File: src/rtl/dmem_pkg.sv
// ============================================================================
// Package     : dmem_pkg
// Description : Shared types and constants for the multi-cycle data memory
//               (FSM state encoding, byte-lane count, operation encoding).
// Revision    : 1.0 - initial release
// ============================================================================
`default_nettype none

package dmem_pkg;

    localparam int BYTE_LANES = 4;

    typedef enum logic [1:0] {
        IDLE = 2'd0,
        WAIT = 2'd1,
        DONE = 2'd2
    } dmem_state_e;

    typedef enum logic {
        OP_RD = 1'b0,
        OP_WR = 1'b1
    } dmem_op_e;

endpackage : dmem_pkg

`default_nettype wire

File: src/rtl/dmem_byte_array.sv
// ============================================================================
// Module      : dmem_byte_array
// Description : Four byte-wide lanes forming a big-endian 32-bit word RAM.
//               Lane 0 holds bits [31:24] (byte offset 0 within the word).
//               Synchronous whole-word write, combinational read, no reset.
// Revision    : 1.0 - initial release
// ============================================================================
`default_nettype none

module dmem_byte_array
    import dmem_pkg::*;
#(
    parameter int IDX_W = 5,
    parameter int WORDS = 2 ** IDX_W
) (
    input  logic             clk,
    input  logic             we_i,
    input  logic [IDX_W-1:0] wr_idx_i,
    input  logic [31:0]      wdata_i,
    input  logic [IDX_W-1:0] rd_idx_i,
    output logic [31:0]      rdata_o
);

    logic [7:0] mem_q [BYTE_LANES][WORDS];

    // Commit all four byte lanes of the addressed word when enabled
    always_ff @(posedge clk) begin
        if (we_i) begin
            for (int l = 0; l < BYTE_LANES; l++) begin
                mem_q[l][wr_idx_i] <= wdata_i[31-8*l -: 8];
            end
        end
    end

    // Big-endian read assembly: lane l drives byte l counted from the MSB
    for (genvar l = 0; l < BYTE_LANES; l++) begin : g_lane
        assign rdata_o[31-8*l -: 8] = mem_q[l][rd_idx_i];
    end

endmodule : dmem_byte_array

`default_nettype wire

File: src/rtl/data_mem_ctrl.sv
// ============================================================================
// Module      : data_mem_ctrl
// Description : Multi-cycle data-memory unit for the MEM stage. Start/Ready
//               handshake, WAIT_CYCLES programmable wait states, big-endian
//               byte-addressed word RAM wrapping modulo DEPTH_BYTES.
//               Optional feature macro: DMEM_ALIGN_CHECK_EN (misaligned
//               accesses are suppressed and flagged on AlignErr).
// Revision    : 1.0 - initial release
// ============================================================================
`default_nettype none

module data_mem_ctrl
    import dmem_pkg::*;
#(
    parameter int DEPTH_BYTES = 128,
    parameter int WAIT_CYCLES = 1
) (
    input  logic        CLK,
    input  logic        Reset,
    input  logic        mRD,
    input  logic        mWR,
    input  logic [31:0] DAddr,
    input  logic [31:0] DataIn,
    output logic [31:0] DataOut,
    output logic        Ready,
    output logic        Busy,
    output logic        AlignErr
);

    localparam int AW    = $clog2(DEPTH_BYTES);
    localparam int IDX_W = (AW > 2) ? AW - 2 : 1;

    dmem_state_e      state_q;
    dmem_op_e         op_q;
    logic [IDX_W-1:0] idx_q;
    logic [31:0]      wdata_q;
    logic [3:0]       cnt_q;
    logic             err_q;
    logic [31:0]      dout_q;
    logic             ready_q;
    logic             busy_q;
    logic             align_q;

    logic [IDX_W-1:0] w_idx_in;
    logic [IDX_W-1:0] w_rd_idx;
    logic [31:0]      w_rdata;
    logic             w_req;
    logic             w_err_in;
    logic             w_we;
    dmem_op_e         w_cur_op;
    logic             w_cur_err;
    logic             w_unused_addr;

    // Upper address bits are dropped so accesses wrap modulo DEPTH_BYTES
    assign w_idx_in      = IDX_W'(DAddr >> 2);
    assign w_unused_addr = ^DAddr;
    assign w_req         = mRD | mWR;

`ifdef DMEM_ALIGN_CHECK_EN
    assign w_err_in = (DAddr[1:0] != 2'b00);
`else
    assign w_err_in = 1'b0;
`endif

    // In IDLE the access that may complete immediately (WAIT_CYCLES=0) is the
    // one being accepted, so read address/op/err come straight from the inputs
    assign w_rd_idx  = (state_q == IDLE) ? w_idx_in : idx_q;
    assign w_cur_op  = (state_q == IDLE) ? (mWR ? OP_WR : OP_RD) : op_q;
    assign w_cur_err = (state_q == IDLE) ? w_err_in : err_q;

    // Write commits on the edge that leaves DONE; reset forces IDLE first,
    // which is what cancels an aborted write
    assign w_we = (state_q == DONE) && (op_q == OP_WR) && !err_q;

    dmem_byte_array #(
        .IDX_W (IDX_W)
    ) u_array (
        .clk      (CLK),
        .we_i     (w_we),
        .wr_idx_i (idx_q),
        .wdata_i  (wdata_q),
        .rd_idx_i (w_rd_idx),
        .rdata_o  (w_rdata)
    );

    // Access FSM with wait counter, capture registers and registered outputs
    always_ff @(posedge CLK or negedge Reset) begin
        if (!Reset) begin
            state_q <= IDLE;
            op_q    <= OP_RD;
            idx_q   <= '0;
            wdata_q <= '0;
            cnt_q   <= 4'd0;
            err_q   <= 1'b0;
            dout_q  <= '0;
            ready_q <= 1'b0;
            busy_q  <= 1'b0;
            align_q <= 1'b0;
        end else begin
            case (state_q)
                IDLE: begin
                    ready_q <= 1'b0;
                    align_q <= 1'b0;
                    if (w_req) begin
                        op_q    <= w_cur_op;
                        idx_q   <= w_idx_in;
                        wdata_q <= DataIn;
                        err_q   <= w_err_in;
                        busy_q  <= 1'b1;
                        if (WAIT_CYCLES > 0) begin
                            state_q <= WAIT;
                            cnt_q   <= 4'd1;
                        end else begin
                            state_q <= DONE;
                            ready_q <= 1'b1;
                            align_q <= w_cur_err;
                            if (w_cur_op == OP_RD && !w_cur_err) begin
                                dout_q <= w_rdata;
                            end
                        end
                    end
                end
                WAIT: begin
                    if (cnt_q == 4'(WAIT_CYCLES)) begin
                        state_q <= DONE;
                        cnt_q   <= 4'd0;
                        ready_q <= 1'b1;
                        align_q <= w_cur_err;
                        if (w_cur_op == OP_RD && !w_cur_err) begin
                            dout_q <= w_rdata;
                        end
                    end else begin
                        cnt_q <= cnt_q + 4'd1;
                    end
                end
                DONE: begin
                    state_q <= IDLE;
                    ready_q <= 1'b0;
                    busy_q  <= 1'b0;
                    align_q <= 1'b0;
                end
                default: begin
                    state_q <= IDLE;
                    ready_q <= 1'b0;
                    busy_q  <= 1'b0;
                    align_q <= 1'b0;
                    cnt_q   <= 4'd0;
                end
            endcase
        end
    end

    assign DataOut  = dout_q;
    assign Ready    = ready_q;
    assign Busy     = busy_q;
    assign AlignErr = align_q;

endmodule : data_mem_ctrl

`default_nettype wire

File: config.mk
export PLATFORM = ihp-sg13g2
export DESIGN_NAME = data_mem_ctrl
export DESIGN_NICKNAME = d
export VERILOG_FILES = /design/src/rtl/dmem_pkg.sv /design/src/rtl/dmem_byte_array.sv /design/src/rtl/data_mem_ctrl.sv
export SDC_FILE = /design/constraint.sdc
export NUM_CORES = 1
export LEC_CHECK = 0
export ABC_CLOCK_PERIOD_IN_PS = 2050
export BUFFER_PORTS_ARGS = -buffer_cell sg13g2_buf_2
export CAP_MARGIN = 20
export CORE_MARGIN = 35
export CORE_UTILIZATION = 60
export DETAILED_ROUTE_END_ITERATION = 10
export GPL_TIMING_DRIVEN = 1
export PLACE_DENSITY = 0.8
export SKIP_CTS_REPAIR_TIMING = 1
export SLEW_MARGIN = 25
export SYNTH_ARGS = -nofsm -noshare
export SYNTH_HDL_FRONTEND = slang
export SYNTH_SLANG_ARGS = --single-unit
File: constraint.sdc
create_clock -name CLK -period 2.05 [get_ports CLK]
set_input_delay 0.3075 -clock CLK [delete_from_list [all_inputs] [get_ports CLK]]
set_output_delay 0.3075 -clock CLK [all_outputs]
set_load 0.01 [all_outputs]
==> flow_summary.yaml <==
run_status:
  status: "complete, but fails checks"
  violations: "max-fanout violations"
power_and_ir_drop:
  irDropWorstVdd_uv: 16600
  power_mw: 81.0
  p_per_area_nw_per_um2: 726
  leakage_nw: 3660
critical_path:
  crit_slowest_cell: "a21oi_1"
  required_ns: 2.33
  cpPeakStageDelay_ns: 0.21
  startpoint_type: "register"
  path_common_cell: "buf_1"
  cp_max_fo: 7
  crit_path_cell_trace: "buf_1 -> or2_2 -> buf_1 -> nor3_1 -> a21oi_1 -> buf_2 -> buf_1 -> o21ai_1 -> nor4_1 -> a221oi_1 -> a21oi_1"
  path_class: "reg2reg"
  arrival_ns: 2.24
  end_kind: "register"
die:
  row_count: 104
  die_h_um: 468
  io_pins: 103
  tap_cells: 0
  die_x_um: 468
  start_util: 0.608
  fp.coreArea_um2: 156000
  die_area_um2: 219000
timing:
  rsz0062_at_grt: "no"
  fin_skew_ns: 0.0198
  finalCriticalPeriod_ns: 1.96
  drv_fanout: 1
  final_max_slew_viol_count: 0
  setup_tns_ns: 0
  tightest_slew_ns: 0.571
  relSlewSlack: 0.772
  finalCritPeriodShare: 0.958
  setup_viol: 0
  fmax_mhz: 509
  hold_violations: 0
clock_tree:
  cts.clk_slew.worst_paths_ns: 0.03
  cts_tree: "done"
  clock_latency_ns: 0.42
  cts-buffers-inserted: 187
  cts-root-buf: "buf_16"
  htreeDepth: 5
  clockBufferDepth: 4
  cts.sinks: 1102
yosys:
  synth_seq_cells: 1102
  synth_warnings: 1
  seq_area_frac_synth: 0.568
  synth_cells: 3663
  syn_area_per_cell_um2: 25.9
  synth.distinct_cells: 36
  netlist_area_um2: 95000
job:
  drv_cap: 0
detailed_routing:
  routed_via_density: 6.39
  drt.antenna.violating_nets: 0
  drt_iter0_drc: 2245
  firstDrtPassIters: 5
  drt-total-wl_um: 203000
  vias: 32800
  drc: 0
  wl_per_cell_um: 39.6
layout:
  regArea_um2: 54000
  drive_gt1_frac: 0.109
  fin_nets: 5193
  multi_input_area_um2: 34900
  n_fill_cell: 6118
  antenna_cells: 0
  area_delta_synth_final_pct: 17.5
global_route:
  grt_pass1_wl_um: 290000
  grt_max_degree: 17
  overflow: 0
  antenna_found_initial: 1
  track_usage: 0.118
  grt_pass1_vias: 34200
  grt_use_metal4: 0.00604
  use_metal2: 0.279
  top_usage_layer: "Metal2"
  metal3_usage: 0.194
placed_design:
  port_buffers: 74
  place.gp.congestion: 0.498
  hpwl_um: 149000
hold_path:
  hp-class: "in2reg"
## placed cells by master (no fill, tap or decap), drive strengths merged, types with 24 or more instances in the layout
master and count:
mux2 1286, dfrbpq 1102, tiehi 1024, buf 871, nor2 163, mux4 130, nand2 113, o21ai 74
nand3 59, a221oi 59, a22oi 57, a21oi 26, nor4 25, or2 24
## through the flow
step                      worst slack [ns]   util  cell area [µm²]  std cells  hold slack, ns
after floorplan                      0.564      -           102000       4686           0.280
after global placement              0.0671  0.656           102000       4928           0.286
after detailed placement            0.0344  0.656           102000       4928           0.285
after CTS                           0.0102  0.713           111000       5126        -0.00140
after global routing               0.00708  0.714           112000       5134         0.00670
final                               0.0851  0.714           112000       5134          0.0781
## report_power, final
part,total [mW],switching (mW),internal (mW)
registers,39.9,2.51,37.4
logic,20.4,9.85,10.5
clock network,20.8,6.77,14.0
## layer usage
metal / vias up / share of wire / wire length [µm]
Metal1: 16100 / - / -
Metal2: 15700 / 0.50 / 102000
Metal3: 995 / 0.45 / 92300
Metal4: 18 / 0.044 / 9010
Metal5: - / 0.00063 / 129
## worst max-delay path, delay by kind of cell, from the launching register on
family                 cells  cell delay, ns
and+or+nand+nor            3            0.45
AOI/OAI and AO/OA          4            0.48
buffers and inverters      4            0.71
DFF                        1            0.19
## logic make-up (layout without fill, tap and decap cells)
group	count (synthesis)	after routing	share of synthesized area
compound gates	217	217	0.0252
other cells	2	1025	0.000153
mux	1416	1416	0.298
flops	1102	1102	0.568
xor+xnor	1	1	0.000153
buf+inv	445	893	0.0639
simple gates	480	480	0.0442
## layout make-up
cell class / instances / share of cell area
Clock buffer: 197 / 0.0801
Clock inverter: 1 / 0.0000650
Inverter: 20 / 0.000976
Multi-Input combinational cell: 2114 / 0.313
Sequential cell: 1102 / 0.484
Tie cell: 1025 / 0.0667
Timing Repair Buffer: 675 / 0.0553
## registers in the layout (all words and copies together), names as in the netlist
| register | count |
|---|---|
| DataOut | 32 |
| u_array.mem_q | 1024 |
| Ready | 1 |
| idx_q | 5 |
| state_q | 2 |
| Busy | 1 |
| op_q | 1 |
| cnt_q | 4 |
| wdata_q | 32 |
## synth_stat cells
cell | count | area [µm²]
nand2_2 | 3 | 32.7
nor2b_1 | 14 | 127
buf_1 | 137 | 994
buf_2 | 84 | 762
mux2_2 | 5 | 99.8
nor3_2 | 3 | 49.0
or3_1 | 1 | 12.7
tiehi | 1 | 7.26
buf_8 | 76 | 1790
nand3b_1 | 1 | 12.7
nand2b_1 | 15 | 136
and2_1 | 10 | 90.7
buf_16 | 18 | 816
a21oi_1 | 26 | 236
nor4_1 | 15 | 163
dfrbpq_1 | 1102 | 54000
nand3_1 | 59 | 535
tielo | 1 | 7.26
a221oi_1 | 59 | 856
or2_1 | 24 | 218
mux4_1 | 130 | 4950
nand2_1 | 110 | 798
o21ai_1 | 74 | 671
nor4_2 | 10 | 218
a21o_1 | 1 | 12.7
nand4_1 | 21 | 229
buf_4 | 110 | 1600
inv_1 | 20 | 109
and3_1 | 6 | 76.2
nor3_1 | 17 | 154
and4_1 | 8 | 116
mux2_1 | 1281 | 23200
nor2_1 | 151 | 1100
xor2_1 | 1 | 14.5
a22oi_1 | 57 | 618
nor2_2 | 12 | 131
## path summary, 6_finish.rpt
path                            start          end  slack [ns]  cells after the start
max                        state_q[0]   DataOut[3]        0.09                     11
min                        DataIn[30]  wdata_q[30]        0.08                      2
max reg2reg                state_q[0]   DataOut[3]        0.09                     11
min reg2reg                      Busy         Busy        0.30                      2
max in group asynchronous       Reset  wdata_q[28]        1.22                      3
min in group asynchronous       Reset     cnt_q[3]        0.43                      2
No activity file was read; power rests on OpenSTA's default activity.
